--- config.mk ---
export PLATFORM = ihp-sg13g2
export DESIGN_NAME = mul_iter_64
export DESIGN_NICKNAME = d
export VERILOG_FILES = /design/src/rtl/mul_iter_64_pkg.sv /design/src/rtl/mul_iter_64_cla.sv /design/src/rtl/mul_iter_64.sv
export SDC_FILE = /design/constraint.sdc
export NUM_CORES = 1
export LEC_CHECK = 0
export BUFFER_PORTS_ARGS = -buffer_cell sg13g2_buf_4
export CAP_MARGIN = 20
export CORE_MARGIN = 20
export CORE_UTILIZATION = 59
export CTS_CLUSTER_DIAMETER = 30
export DETAILED_ROUTE_END_ITERATION = 16
export PLACE_DENSITY = 0.83
export SYNTH_ARGS = -nofsm -noshare
export SYNTH_HDL_FRONTEND = slang
export SYNTH_SLANG_ARGS = --single-unit
--- constraint.sdc ---
create_clock -name clk -period 4.1 [get_ports clk]
set_input_delay 0.615 -clock clk [delete_from_list [all_inputs] [get_ports clk]]
set_output_delay 0.615 -clock clk [all_outputs]
set_load 0.005 [all_outputs]
--- src/rtl/mul_iter_64_pkg.sv ---
// mul_iter_64_pkg
//   Shared definitions for the iterative 64x64->128 multiplier:
//   FSM state encoding, operand width, iteration-counter width and
//   the index of the final shift-add iteration.
//   No ports (package).
package mul_iter_64_pkg;

  localparam int WIDTH     = 64;
  localparam int CNT_W     = 7;
  localparam int ITER_LAST = 63;

  typedef enum logic [2:0] {
    ST_IDLE   = 3'd0,
    ST_MUL    = 3'd1,
    ST_CORR_A = 3'd2,
    ST_CORR_B = 3'd3,
    ST_DONE   = 3'd4
  } state_t;

endpackage

--- src/rtl/mul_iter_64_cla.sv ---
// mul_iter_64_cla
//   The 64-bit carry-lookahead adder (CLA_64bit) used by the multiplier
//   for every partial-product accumulation and signed correction.
//   Built from sixteen 4-bit lookahead groups; the group generate and
//   propagate terms feed a second-level carry chain across the groups.
// Ports:
//   A, B  : 64-bit addends
//   Cin   : carry in
//   Sum   : 64-bit sum
//   Cout  : carry out of bit 63
module mul_iter_64_cla
  import mul_iter_64_pkg::*;
(
  input  logic [WIDTH-1:0] A,
  input  logic [WIDTH-1:0] B,
  input  logic             Cin,
  output logic [WIDTH-1:0] Sum,
  output logic             Cout
);

  localparam int GROUPS = WIDTH / 4;

  logic [WIDTH-1:0]  g;
  logic [WIDTH-1:0]  p;
  logic [WIDTH-1:0]  c;
  logic [GROUPS-1:0] gg;
  logic [GROUPS-1:0] gp;
  logic [GROUPS:0]   gc;

  always_comb begin
    g  = A & B;
    p  = A ^ B;
    c  = '0;
    gg = '0;
    gp = '0;
    gc = '0;
    gc[0] = Cin;
    for (int j = 0; j < GROUPS; j++) begin
      // Group generate / propagate over bits 4j..4j+3
      gg[j] = g[4*j+3]
            | (p[4*j+3] & g[4*j+2])
            | (p[4*j+3] & p[4*j+2] & g[4*j+1])
            | (p[4*j+3] & p[4*j+2] & p[4*j+1] & g[4*j]);
      gp[j] = &p[4*j +: 4];
      gc[j+1] = gg[j] | (gp[j] & gc[j]);
      // Per-bit carries inside the group, all looked ahead from the group carry-in
      c[4*j]   = gc[j];
      c[4*j+1] = g[4*j] | (p[4*j] & gc[j]);
      c[4*j+2] = g[4*j+1] | (p[4*j+1] & g[4*j])
               | (p[4*j+1] & p[4*j] & gc[j]);
      c[4*j+3] = g[4*j+2] | (p[4*j+2] & g[4*j+1])
               | (p[4*j+2] & p[4*j+1] & g[4*j])
               | (p[4*j+2] & p[4*j+1] & p[4*j] & gc[j]);
    end
    Sum  = p ^ c;
    Cout = gc[GROUPS];
  end

endmodule

--- src/rtl/mul_iter_64.sv ---
// mul_iter_64
//   Iterative 64x64->128 shift-add multiplier. Serves MUL (low half) and
//   UMULH/SMULH (high half). One partial product is accumulated per clock
//   through the shared CLA; signed results apply two subtraction
//   corrections to the high half after the 64 unsigned iterations.
// Ports:
//   clk       : rising-edge clock
//   rst_n     : asynchronous active-low reset
//   start     : request, accepted only in IDLE or DONE
//   is_signed : 1 = two's-complement operands, latched on accept
//   a, b      : multiplicand / multiplier, latched on accept
//   busy      : high from accept until the last iteration/correction
//   done      : one-cycle pulse, product valid in this cycle
//   prod_hi   : product bits 127:64
//   prod_lo   : product bits 63:0
//
// Handshake: a request is taken at a rising edge where start=1 and the
// FSM is in IDLE or DONE; start is ignored otherwise. busy is high in
// every cycle after the accept edge up to the final working edge; done is
// high for exactly one cycle afterwards, with busy low, and the product is
// valid in that cycle. Asserting start during the done cycle launches the
// next operation without an idle cycle.
module mul_iter_64
  import mul_iter_64_pkg::*;
(
  input  logic             clk,
  input  logic             rst_n,
  input  logic             start,
  input  logic             is_signed,
  input  logic [WIDTH-1:0] a,
  input  logic [WIDTH-1:0] b,
  output logic             busy,
  output logic             done,
  output logic [WIDTH-1:0] prod_hi,
  output logic [WIDTH-1:0] prod_lo
);

  state_t           state;
  logic [CNT_W-1:0] count;
  logic [WIDTH-1:0] hi;
  logic [WIDTH-1:0] lo;
  logic [WIDTH-1:0] mcand;
  logic [WIDTH-1:0] b_orig;   // lo is shifted away, so b is kept for CORR_B/CORR_A
  logic             sgn;

  logic [WIDTH-1:0] add_a;
  logic [WIDTH-1:0] add_b;
  logic             add_cin;
  logic [WIDTH-1:0] sum;
  logic             cout;

  logic             accept;

  assign accept = start && ((state == ST_IDLE) || (state == ST_DONE));

  // Adder operand selection. Corrections always drive the adder, with a
  // zero addend when no subtraction is needed, so latency never varies.
  always_comb begin
    add_a   = hi;
    add_b   = '0;
    add_cin = 1'b0;
    case (state)
      ST_MUL: begin
        add_b = lo[0] ? mcand : '0;
      end
      ST_CORR_A: begin
        // negative a: subtract b from the high half
        if (mcand[WIDTH-1]) begin
          add_b   = ~b_orig;
          add_cin = 1'b1;
        end
      end
      ST_CORR_B: begin
        // negative b: subtract a from the high half
        if (b_orig[WIDTH-1]) begin
          add_b   = ~mcand;
          add_cin = 1'b1;
        end
      end
      default: begin
        add_b   = '0;
        add_cin = 1'b0;
      end
    endcase
  end

  mul_iter_64_cla u_cla (
    .A    (add_a),
    .B    (add_b),
    .Cin  (add_cin),
    .Sum  (sum),
    .Cout (cout)
  );

  always_ff @(posedge clk or negedge rst_n) begin
    if (!rst_n) begin
      state  <= ST_IDLE;
      count  <= '0;
      hi     <= '0;
      lo     <= '0;
      mcand  <= '0;
      b_orig <= '0;
      sgn    <= 1'b0;
      busy   <= 1'b0;
      done   <= 1'b0;
    end else begin
      case (state)
        ST_IDLE, ST_DONE: begin
          done <= 1'b0;
          if (accept) begin
            mcand  <= a;
            b_orig <= b;
            sgn    <= is_signed;
            hi     <= '0;
            lo     <= b;
            count  <= '0;
            busy   <= 1'b1;
            state  <= ST_MUL;
          end else begin
            busy  <= 1'b0;
            state <= ST_IDLE;
          end
        end
        ST_MUL: begin
          // {hi,lo} <= {cout, sum, lo} >> 1
          hi    <= {cout, sum[WIDTH-1:1]};
          lo    <= {sum[0], lo[WIDTH-1:1]};
          count <= count + CNT_W'(1);
          if (count == CNT_W'(ITER_LAST)) begin
            if (sgn) begin
              state <= ST_CORR_A;
            end else begin
              state <= ST_DONE;
              busy  <= 1'b0;
              done  <= 1'b1;
            end
          end
        end
        ST_CORR_A: begin
          hi    <= sum;   // carry-out dropped: result is modulo 2^64
          state <= ST_CORR_B;
        end
        ST_CORR_B: begin
          hi    <= sum;
          state <= ST_DONE;
          busy  <= 1'b0;
          done  <= 1'b1;
        end
        default: begin
          state <= ST_IDLE;
          busy  <= 1'b0;
          done  <= 1'b0;
        end
      endcase
    end
  end

  // The accumulator only moves while an operation runs, so the product
  // outputs hold in IDLE and follow the accumulator once a request is taken.
  assign prod_hi = hi;
  assign prod_lo = lo;

endmodule

Yosys cells after proc, flatten, opt, wreduce, memory -nomap -nowiden --
Index checks and enable logic that the tools add are counted. Widths: inputs -> output; s select.
Operators by class: add/subtract/negate cells 1, equality and inequality tests 8, muxes and demuxes 24, bitwise logic cells 406, reduce and logical (&&, ||, !) cells 27
Operators with widths (number):
- $pmux 64 s3 | 2
- $mux 64 | 5
- $and 1x1->1 | 240
- $or 1x1->1 | 160
- $not 64->64 | 2
- $pmux 64 s2 | 1
- $xor 64x64->64 | 2
- $and 64x64->64 | 1
- $reduce_and 4->1 | 16
- $pmux 7 s2 | 1
- $pmux 3 s4 | 1
- $mux 1 | 8
- $add 7x1->7 const B | 1
- $eq 7x6->1 const B | 1
- $mux 7 | 1
- $eq 3x2->1 const B | 2
- $mux 3 | 2
- $ne 2x2->1 const B | 3
- $pmux 1 s3 | 2
- $reduce_and 2->1 | 3
- $reduce_or 2->1 | 2
- $eq 3x1->1 const B | 1
- $eq 3x3->1 const B | 1
- $logic_not 3->1 | 1
- 7 further kinds | 7
Storage, ports and cells: register bits after elaboration 269, bits of input ports 132, word-level logic and storage cells 475

Depth between registers and ports, before layout --
Gate-level depths: netlist (run 1).
word-level depth 41, gate-level depth with buffers 33, depth with buffers taken out 23

Cells and area by module --
Synthesis (run 1) repeated with hierarchy kept, for this count alone.
Second synthesis, totals: cell total of the unflattened synthesis 1673, area total of the unflattened synthesis 28184.9 µm²
Modules (own cells, without submodules):
- mul_iter_64 | times used 1, cells each 1137, area each 22564.3 µm²
- mul_iter_64_cla | times used 1, cells each 536, area each 5620.6 µm²

Worst setup path before layout (run 1) --
No wires, ideal clock.
path type flip-flop to flip-flop, start point register state[2], end point register hi[63], in the netlist prod_hi[63], arrival 3452 ps, setup slack 518 ps, stages on the path, launching flop included 33, period minus slack after synthesis 3582 ps, path through dfrbpq_1 > buf_16 > nand2b_1 > buf_8 > buf_8 > nor3_1 > or2_1 > xor2_1 > nand2_1 > or4_1 > buf_1 > o21ai_1 > buf_4 > o21ai_1 > buf_4 > nand3_1 > nand4_1 > nand4_1 > nand4_1 > nand4_1 > nand4_1 > buf_4 > o21ai_1 > nand3_1 > buf_8 > o21ai_1 > nand4_1 > nand4_1 > a21o_1 > buf_4 > mux2_1 > nor4_2 > a22oi_1
On the way: cells in the longest elaborated chain, start to end 40, elaborated cells between the ends (all ways) 202, classes of those cells eq/ne: 5; mux: 3; bitwise: 171; reduce/logical: 23
RTL lines:
- start, declared | line mul_iter_64.sv:38 | state_t state;
- start signal, assigned | line mul_iter_64.sv:97 | state <= ST_IDLE;
- start signal, assigned | line mul_iter_64.sv:118 | state <= ST_MUL;
- start signal, assigned | line mul_iter_64.sv:121 | state <= ST_IDLE;
- $eq 3x2->1 or $eq 3x1->1 (tied branches) | line mul_iter_64.sv:62, mul_iter_64.sv:107
- $pmux 64 s3 | line mul_iter_64.sv:62 | case (state)
- $xor 64x64->64 or $and 64x64->64 (tied branches) | line mul_iter_64_cla.sv:32, mul_iter_64_cla.sv:31
- $and 1x1->1 (on tied branches) | line mul_iter_64_cla.sv:41, mul_iter_64_cla.sv:42, mul_iter_64_cla.sv:43
- $or 1x1->1, or another cell as far along | line mul_iter_64_cla.sv:41 | | (p[4*j+3] & g[4*j+2])
- $or 1x1->1 or $and 1x1->1 (tied branches) | line mul_iter_64_cla.sv:42, mul_iter_64_cla.sv:43
- $or 1x1->1 | line mul_iter_64_cla.sv:43 | | (p[4*j+3] & p[4*j+2] & p[4*j+1] & g[4*j]);
- $or 1x1->1 | line mul_iter_64_cla.sv:45 | gc[j+1] = gg[j] | (gp[j] & gc[j]);
- (+24 left out)
- $and 1x1->1 | line mul_iter_64_cla.sv:45
- $or 1x1->1 | line mul_iter_64_cla.sv:45
- $and 1x1->1 | line mul_iter_64_cla.sv:45
- $or 1x1->1 | line mul_iter_64_cla.sv:45
- $and 1x1->1 | line mul_iter_64_cla.sv:53 | | (p[4*j+2] & p[4*j+1] & p[4*j] & gc[j]);
- $or 1x1->1 | line mul_iter_64_cla.sv:53
- $xor 64x64->64 | line mul_iter_64_cla.sv:55 | Sum = p ^ c;
- $pmux 64 s3 | line mul_iter_64.sv:107 | case (state)
- end signal, assigned | line mul_iter_64.sv:126 | hi <= {cout, sum[WIDTH-1:1]};
- end signal, assigned | line mul_iter_64.sv:140 | hi <= sum;
- end signal, assigned | line mul_iter_64.sv:144 | hi <= sum;
- end, declared | line mul_iter_64.sv:40 | logic [WIDTH-1:0] hi;
Several ways; a longest one is shown, not always the timed one. A chain may end at the register's enable or synchronous reset.

Final worst setup path (run 1) --
start point register state[1], end point register hi[18], in the netlist prod_hi[18]
On the way: cells in the longest elaborated chain, start to end 18, elaborated cells between the ends (all ways) 75, classes of those cells eq/ne: 5; mux: 3; bitwise: 56; reduce/logical: 11
RTL lines (line):
- $eq 3x2->1 or $eq 3x1->1 (tied branches) | mul_iter_64.sv:62, mul_iter_64.sv:107
- $pmux 64 s3 | mul_iter_64.sv:62
- $xor 64x64->64 or $and 64x64->64 (tied branches) | mul_iter_64_cla.sv:32, mul_iter_64_cla.sv:31
- $and 1x1->1 (on tied branches) | mul_iter_64_cla.sv:41, mul_iter_64_cla.sv:42, mul_iter_64_cla.sv:43
- $or 1x1->1, or another cell as far along | mul_iter_64_cla.sv:41
- $or 1x1->1 or $and 1x1->1 (tied branches) | mul_iter_64_cla.sv:42, mul_iter_64_cla.sv:43
- $or 1x1->1 | mul_iter_64_cla.sv:43
- $or 1x1->1 | mul_iter_64_cla.sv:45
- (+2 left out)
- $and 1x1->1 | mul_iter_64_cla.sv:45
- $or 1x1->1 | mul_iter_64_cla.sv:45
- $and 1x1->1 | mul_iter_64_cla.sv:45
- $or 1x1->1 | mul_iter_64_cla.sv:45
- $and 1x1->1 (on tied branches) | mul_iter_64_cla.sv:53, mul_iter_64_cla.sv:50
- $or 1x1->1 (on tied branches) | mul_iter_64_cla.sv:53, mul_iter_64_cla.sv:50
- $xor 64x64->64 | mul_iter_64_cla.sv:55
- $pmux 64 s3 | mul_iter_64.sv:107
Several ways; a longest one is shown, not always the timed one.

==> flow_summary.ini, run 1 <==
[setup_path]
r2r-start = state[1]
cp.required_ps = 4360
ff2ff_setup_slack_ps = -7
rr_worst_depth = 40
crit_path_start_kind = flip-flop
cp_max_fo = 6
end_kind = flip-flop
r2r_end = prod_hi[18]
slowest_stage = dfrbpq_2
critical_path_arrival_ps = 4370
critical_path.max_stage_delay_ps = 220
critical_path_class = flip-flop to flip-flop
cp_common_cell = buf_1

[yosys]
synth_compound_area_share_pct = 17.2
yosysUniqueCellTypes = 38
synth_top_area_share_pct = 43.8
synth.most_common_cell = nand2_1
synth_area_leader_cell = dfrbpq_1
yosys.area_share.simple_pct = 19.7
muxShareOfSynthArea_pct = 5.48
syn_inst = 1973
synth_xor_area_share_pct = 5.06
synth_ff_type = dfrbpq_1
synth_seq_cells = 269
synth_comb_area_leader = simple AND/OR/NAND/NOR gates
synthTopCellsByArea = dfrbpq_1 44%, nand2_1 6.6%, mux2_1 5.5%
synth_nets = 2105
synth_commonest_cells = 273 x nand2_1, 269 x dfrbpq_1, 157 x o21ai_1
yosysWarnings = 1
syn_area_sq_mm = 0.0301
synth.yosys.seq_area_share_pct = 43.8
avgSynthCellArea_sq_um = 15.3

[final_layout]
stdcell_count = 2508
antenna_cells = 0
drive_gt1_share_pct = 20.5
syn_to_final_growth_pct = 33.7
layout.nets = 2572
fillers = 1780

[placement]
post-place-ws_ps = -211
globalplace.congestion = 0.547
portBuffers = 261
hpwl_um = 55400
numPlacedInstances = 2217

[flow_run]
cap_violations = 0

[sta]
tightest_slew_ps = 578
hold_ws_ps = 299
skew_ps = 19.6
fin_crit_sh_pct = 100
drv_fanout = 1
setup_violations = 1
slew_headroom_pct = 76.9
hold_viol = 0
worst_slack_ps = -7.24
slew_violations = 0
max_freq_mhz = 243
rsz0062_at_grt = yes
period_minus_slack_ps = 4110

[power]
peakVddDrop_v = 0.0127
p_leak_nw = 1050
power_per_cell_area_mw_per_mm2 = 228
power.total_mw = 9.16

[run_status]
violations = fanout limit, setup timing
outcome = finished, violations left

[clocking]
cts_sinks = 269
cts_hold_buf = 0
cts_tree = built
cts.clk_slew.worst_paths_ps = 20
clk_path_buf_depth = 3
htreeDepth = 4
cts_buffers = 99
clock_latency_ps = 410
cts_root_buffer = buf_8

[worst_hold_path]
holdPathEnd = prod_lo[24]
hold_depth = 2
hold_class = flip-flop to flip-flop
min_from = prod_lo[24]

[global_route]
grt_pass1_wl_um = 116000
grt_max_degree = 17
grtUsageTotal_pct = 14.0
grt_pass1_vias = 15900
grt-ovfl-total = 0
antenna_found_initial = 0

[floorplan]
rows = 59
io-pin-count = 262
start_util_pct = 59.9
dieArea_sq_mm = 0.0707
die_w_um = 266
tap_cells = 0
coreArea_sq_mm = 0.0503
die_h_um = 266

[route]
drtIter0Drc = 1630
drt_wl_total_um = 82200
wl_per_cell_um = 32.8
postRouteAntennaNets = 0
firstDrtPassIters = 5
vias = 17500
vias_per_cell = 6.97
route.detailed.drc = 0
## cell usage in the layout (no fill, tap or decap), types with 6 or more instances in the layout
cell type	n
nor2b_2	6
nor3_2	12
dfrbpq_2	6
buf_2	35
o21ai_1	157
inv_2	16
nand2b_1	31
dfrbpq_1	263
inv_1	130
buf_4	267
and2_1	16
a21oi_2	13
nor4_1	10
or2_1	15
nor2_1	137
buf_16	113
a22oi_1	112
xnor2_1	75
xor2_1	30
nand2_2	6
a221oi_1	71
nor3_1	41
mux2_1	91
nand4_1	19
nand2_1	269
nand3_1	27
a21oi_1	109
nand3b_1	47
a21o_1	29
buf_1	268
buf_8	20
nor2b_1	32
## sequential cells by signal, summed over array words and instances (netlist names)
signal / flops
b_orig: 64
busy: 1
count: 7
done: 1
mcand: 64
prod_hi: 64
prod_lo: 64
sgn: 1
state: 3
## layout make-up
cell class / instances / area [sq um] / area share, %
sequential: 269 / 13200 / 32.8
timing repair buffer: 579 / 6370 / 15.8
multi-input combinational: 1386 / 14500 / 35.9
clock inverter: 45 / 294 / 0.730
inverter: 105 / 573 / 1.42
clock buffer: 124 / 5360 / 13.3
## metrics by stage
stage          area (sq um)  TNS [ps]  utilization (%)
2_1_floorplan         30100         0                -
4_1_cts               39200         0             77.9
3_5_place_dp          33300      -579             66.2
5_1_grt               40300     -2520             80.0
3_3_place_gp          33300     -72.9             66.2
6_report              40300     -7.24             80.0
## timing repair
item | CTS | global route
cloned | 0 | 0
resized for setup | 10 | 73
pin swaps | 14 | 71
endpoints found under the setup margin | 10 | 12
setup buffers | 23 | 101
hold endpoints to repair | 0 | 0
## how the worst max path moves through the flow
stage	startpoint	end	depth (start not counted)
floorplan	state[2]	prod_hi[63]	32
global placement	state[2]	prod_hi[63]	25
detailed placement	state[1]	prod_hi[63]	26
CTS	state[1]	prod_hi[59]	29
global route	state[1]	prod_hi[60]	30
finish	state[1]	prod_hi[18]	40
## metal layers
metal   vias up  track usage (%)  wire length [um]
Metal1     8016                -                 -
Metal2     8185             36.3             40500
Metal3     1249             20.0             32100
Metal4       29             1.73              9520
Metal5        -                0               116
## where the power goes
| part | total [mW] | internal, mW | switching [mW] |
|---|---|---|---|
| clock network | 5.62 | 4.20 | 1.41 |
| registers | 3.42 | 3.42 | 0 |
| logic | 0.122 | 0.0642 | 0.0579 |
## kinds of logic after synthesis
| group | after synthesis |
|---|---|
| flip-flops | 269 |
| XOR/XNOR | 105 |
| AND/OR/NAND/NOR | 697 |
| AO/OA/AOI/OAI | 493 |
| buffers and inverters | 318 |
| multiplexers | 91 |
## worst max-delay path, delay by kind of cell, from the launching register on
| family | cells | cell delay [ps] |
|---|---|---|
| AOI/OAI and AO/OA | 9 | 1130 |
| xor gates and xnor gates | 1 | 120 |
| DFF | 1 | 220 |
| and+or+nand+nor | 9 | 920 |
| buffers and inverters | 21 | 1580 |
No activity file was read; power rests on OpenSTA's default activity.
==> inputs of run 2 (changes only) <==
--- a/config.mk
+++ b/config.mk
@@ -5,13 +5,14 @@
 export SDC_FILE = /design/constraint.sdc
 export NUM_CORES = 1
 export LEC_CHECK = 0
+export ABC_AREA = 1
 export BUFFER_PORTS_ARGS = -buffer_cell sg13g2_buf_4
 export CAP_MARGIN = 20
 export CORE_MARGIN = 20
-export CORE_UTILIZATION = 59
+export CORE_UTILIZATION = 57
 export CTS_CLUSTER_DIAMETER = 30
 export DETAILED_ROUTE_END_ITERATION = 16
-export PLACE_DENSITY = 0.83
+export PLACE_DENSITY = 0.82
 export SYNTH_ARGS = -nofsm -noshare
 export SYNTH_HDL_FRONTEND = slang
 export SYNTH_SLANG_ARGS = --single-unit
==> flow_summary.ini, run 2 <==
[run_status]
outcome = finished, violations left
violations = fanout limit, setup timing

[final_layout]
multiInputGateArea_sq_mm = 0.0110
fillers = 1402
syn_to_final_growth_pct = 44.7
drive_gt1_share_pct = 20.3
antenna_cells = 0
final_common_cell = buf_1
final_cell_mix = 464 x buf_1, 373 x nand2_1, 266 x dfrbpq_1, 265 x buf_4, 203 x inv_1
seqCellArea_sq_mm = 0.0132
layout.nets = 2580
post-route-util_pct = 84.8

[sta]
hold_viol = 0
drv_fanout = 1
skew_ps = 12.0
period_minus_slack_ps = 7150
slew_headroom_pct = 82.3
tightest_slew_ps = 443
slew_violations = 0
fin_crit_sh_pct = 174
worst_slack_ps = -3050
max_freq_mhz = 140
rsz0062_at_grt = yes
setup_violations = 38

[setup_path]
critical_path.max_stage_delay_ps = 200
cp_max_fo = 4
rr_worst_depth = 101
critical_path_arrival_ps = 7410
cp_common_cell = nand2_2
crit_path_start_kind = flip-flop
end_kind = flip-flop
ff2ff_setup_slack_ps = -3050
r2r-start = state[0]
path_buf_inv = 4
cp.required_ps = 4370
r2r_end = prod_hi[63]
critical_path_class = flip-flop to flip-flop
cp_top_family = simple AND/OR/NAND/NOR gates
slowest_stage = dfrbpq_2

[yosys]
synth_commonest_cells = 394 x nand2_1, 269 x dfrbpq_1, 188 x inv_1
synth_seq_cells = 269
synth_area_leader_cell = dfrbpq_1
yosysUniqueCellTypes = 29
syn_inst = 1701
syn_area_sq_mm = 0.0259
synth_top_area_share_pct = 50.8
synth.most_common_cell = nand2_1
synth_nets = 1833
synthTopCellsByArea = dfrbpq_1 51%, nand2_1 11%, o21ai_1 4.4%
yosysWarnings = 1
avgSynthCellArea_sq_um = 15.3
synth.yosys.seq_area_share_pct = 50.8
synth_ff_type = dfrbpq_1

[global_route]
grt_pass1_wl_um = 109000
antenna_found_initial = 0
grt-ovfl-total = 0
grt_pass1_vias = 14900
grt_max_degree = 17
grtUsageTotal_pct = 14.3

[power]
peakVddDrop_v = 0.00765
power_per_cell_area_mw_per_mm2 = 224
p_leak_nw = 828

[clocking]
clock_latency_ps = 400
clk_path_buf_depth = 3
htreeDepth = 4
cts_hold_buf = 0
cts.clk_slew.worst_paths_ps = 20
cts_sinks = 269
cts_buffers = 89
cts_root_buffer = buf_8
cts_tree = built

[floorplan]
io-pin-count = 262
die_w_um = 253
tap_cells = 0
coreArea_sq_mm = 0.0443
start_util_pct = 58.6
rows = 55
dieArea_sq_mm = 0.0642
die_h_um = 253

[flow_run]
cap_violations = 0

[placement]
portBuffers = 261
post-place-ws_ps = -2240
hpwl_um = 49500
globalplace.congestion = 0.561

[worst_hold_path]
hold_class = flip-flop to flip-flop
holdPathEnd = count[5]
hold_depth = 2
min_from = count[5]

[route]
drtIter0Drc = 1142
route.detailed.drc = 0
vias = 15800
metal4_length_um = 7340
postRouteAntennaNets = 0
drt_wl_total_um = 73700
wl_per_cell_um = 29.4
firstDrtPassIters = 4
wl_metal3_um = 28700
vias_per_cell = 6.30
wl_metal2_um = 37700
run 2: logic make-up after synthesis:
kind of cell              share of synthesized area (%)
AOI/OAI and AO/OA                                  13.2
xor gates and xnor gates                           5.04
buffers and inverters                              7.24
DFF                                                50.8
muxes                                              3.08
and+or+nand+nor                                    20.6
run 2: per-stage QoR:
step	cell area [sq um]	instances	power (mW)	TNS, ps	hold WS (ps)
2_1_floorplan	26000	1701	3.37	-25070	268
3_5_place_dp	31700	2252	3.48	-34380	294
3_3_place_gp	31700	2252	3.48	-27580	279
5_1_grt	37600	2504	8.54	-74260	322
6_report	37600	2504	8.41	-60020	300
4_1_cts	37200	2465	8.40	-40600	300
run 2: how the worst max path moves through the flow:
stage / startpoint / end / cells past startpoint
final: state[0] / prod_hi[63] / 101
after global routing: state[0] / prod_hi[63] / 101
after CTS: state[0] / prod_hi[62] / 101
after detailed placement: state[0] / prod_hi[63] / 100
after global placement: state[0] / prod_hi[62] / 100
after floorplan: state[1] / prod_hi[62] / 99
run 2: cell type report:
class	count	area share (%)
Multi-Input combinational cell	1152	29.3
Timing Repair Buffer	743	19.6
Clock inverter	41	0.763
Inverter	193	2.86
Clock buffer	106	12.3
Sequential cell	269	35.1
run 2: tightest hold or removal path, delay by kind of cell, from the launching register on:
kind	cells	cell delay (ps)
compound gates	1	60
buf+inv	1	40
flops	1	160
run 2: where the power goes:
part / internal [mW] / total [mW] / switching [mW]
Clock: 3.64 / 4.95 / 1.30
Sequential: 3.34 / 3.34 / 0
Combinational: 0.0640 / 0.118 / 0.0538
Total: 7.05 / 8.41 / 1.35
run 2: layer usage:
metal,part of all wire [%],global-route usage [%]
Metal3,39,19.9
Metal5,0.069,0
Metal2,51,38.0
Metal4,10,1.45
run 2: timing repair:
item | in CTS | in global routing
setup buffers | 66 | 141
resized for setup | 8 | 32
setup endpoints to repair | 32 | 38
cloned | 0 | 0
pin swaps | 15 | 41
==> inputs of run 3 (changes only) <==
--- a/config.mk
+++ b/config.mk
@@ -8,6 +8,7 @@
 export ABC_AREA = 1
 export BUFFER_PORTS_ARGS = -buffer_cell sg13g2_buf_4
 export CAP_MARGIN = 20
+export CORE_ASPECT_RATIO = 0.8
 export CORE_MARGIN = 20
 export CORE_UTILIZATION = 57
 export CTS_CLUSTER_DIAMETER = 30
==> flow_summary.ini, run 3 (same netlist as run 2, synthesis figures left out) <==
[final_layout]
fillers = 1314
final_cell_mix = 406 x buf_1, 373 x nand2_1, 267 x dfrbpq_1, 262 x buf_4, 197 x inv_1
drive_gt1_share_pct = 20.7
layout.nets = 2512
syn_to_final_growth_pct = 43.3
antenna_cells = 0
final_common_cell = buf_1
post-route-util_pct = 84.3

[route]
metal4_length_um = 10100
firstDrtPassIters = 5
route.detailed.drc = 0
vias_per_cell = 6.58
wl_per_cell_um = 32.8
drtIter0Drc = 1434
postRouteAntennaNets = 0
vias = 16100
drt_wl_total_um = 80000
wl_metal2_um = 38200
wl_metal3_um = 31600

[clocking]
cts_hold_buf = 0
cts_tree = built
cts_root_buffer = buf_8
htreeDepth = 4
clk_path_buf_depth = 3
cts.clk_slew.worst_paths_ps = 20
cts_buffers = 84
cts_sinks = 269
clock_latency_ps = 400

[floorplan]
io-pin-count = 262
die_h_um = 231
die_w_um = 279
rows = 49
dieArea_sq_mm = 0.0643
coreArea_sq_mm = 0.0441
tap_cells = 0
start_util_pct = 58.8

[sta]
rsz0062_at_grt = yes
tightest_slew_ps = 559
skew_ps = 13.4
slew_violations = 0
fin_crit_sh_pct = 174
worst_slack_ps = -3050
hold_viol = 0
period_minus_slack_ps = 7150
slew_headroom_pct = 77.7
drv_fanout = 1
setup_violations = 35
fin_setup_tns_ps = -55200
max_freq_mhz = 140

[power]
peakVddDrop_v = 0.00435
power_per_cell_area_mw_per_mm2 = 229
p_leak_nw = 858
power.total_mw = 8.53

[placement]
portBuffers = 261
hpwl_um = 49700
post-place-ws_ps = -2330
globalplace.congestion = 0.558

[setup_path]
critical_path_arrival_ps = 7400
cp_max_fo = 7
path_buf_inv = 2
end_kind = flip-flop
slowest_stage = dfrbpq_1
ff2ff_setup_slack_ps = -3050
cp_common_cell = nand2_2
critical_path.max_stage_delay_ps = 250
crit_path_start_kind = flip-flop
cp_top_family = simple AND/OR/NAND/NOR gates
cp.required_ps = 4350
critical_path_class = flip-flop to flip-flop

[global_route]
grt_pass1_wl_um = 116000
grtUsageTotal_pct = 15.4
grt_max_degree = 17
antenna_found_initial = 0
grt-ovfl-total = 0
grt_pass1_vias = 15300

[run_status]
violations = fanout limit, setup timing
outcome = finished, violations left

[flow_run]
cap_violations = 0

[worst_hold_path]
hold_class = flip-flop to flip-flop
-- run 3: per-stage QoR --
stage	hold slack, ps	instances	area (sq um)
floorplan	268	1701	26000
global placement	282	2263	31800
detailed placement	293	2263	31800
CTS	304	2413	36900
global route	323	2438	37200
finish	307	2438	37200
-- run 3: report_power, final --
group,total [mW],switching [mW],internal (mW)
Sequential,3.34,0,3.34
Clock,5.07,1.35,3.72
Combinational,0.118,0.0533,0.0641
-- run 3: worst paths after layout --
check                                   end  cells past startpoint        from
worst max-delay path            prod_hi[60]                     98    state[2]
max in group asynchronous       prod_lo[54]                      6       rst_n
worst max register to register  prod_hi[60]                     98    state[2]
worst min-delay path             b_orig[35]                      2  b_orig[35]
min in group asynchronous       prod_lo[18]                      1       rst_n
worst min register to register   b_orig[35]                      2  b_orig[35]
-- run 3: timing repair --
item	in CTS	in global routing
setup endpoints to repair	35	37
pin swaps	11	35
setup buffers	6	76
resized for setup	9	17
-- run 3: worst register-to-register path: cells and delay by family, from the launching register on --
kind                      cells  stage delay, ps
AOI/OAI and AO/OA             3             300
xor gates and xnor gates      1             150
buffers and inverters         2             220
DFF                           1             250
and+or+nand+nor              92            6100
-- run 3: metal layers --
layer | track usage [%] | vias to the layer above | part of all wire (%)
Metal1 | - | 7219 | -
Metal2 | 39.3 | 7563 | 48
Metal3 | 21.9 | 1245 | 39
Metal4 | 2.37 | 23 | 13
Metal5 | 0 | - | 0.11
-- run 3: cell type report --
class | count | area (sq um) | area share (%)
Inverter | 193 | 1080 | 2.91
Clock buffer | 110 | 4730 | 12.7
Sequential cell | 269 | 13200 | 35.5
Multi-Input combinational cell | 1152 | 11000 | 29.6
Clock inverter | 34 | 274 | 0.737
Timing Repair Buffer | 680 | 6920 | 18.6
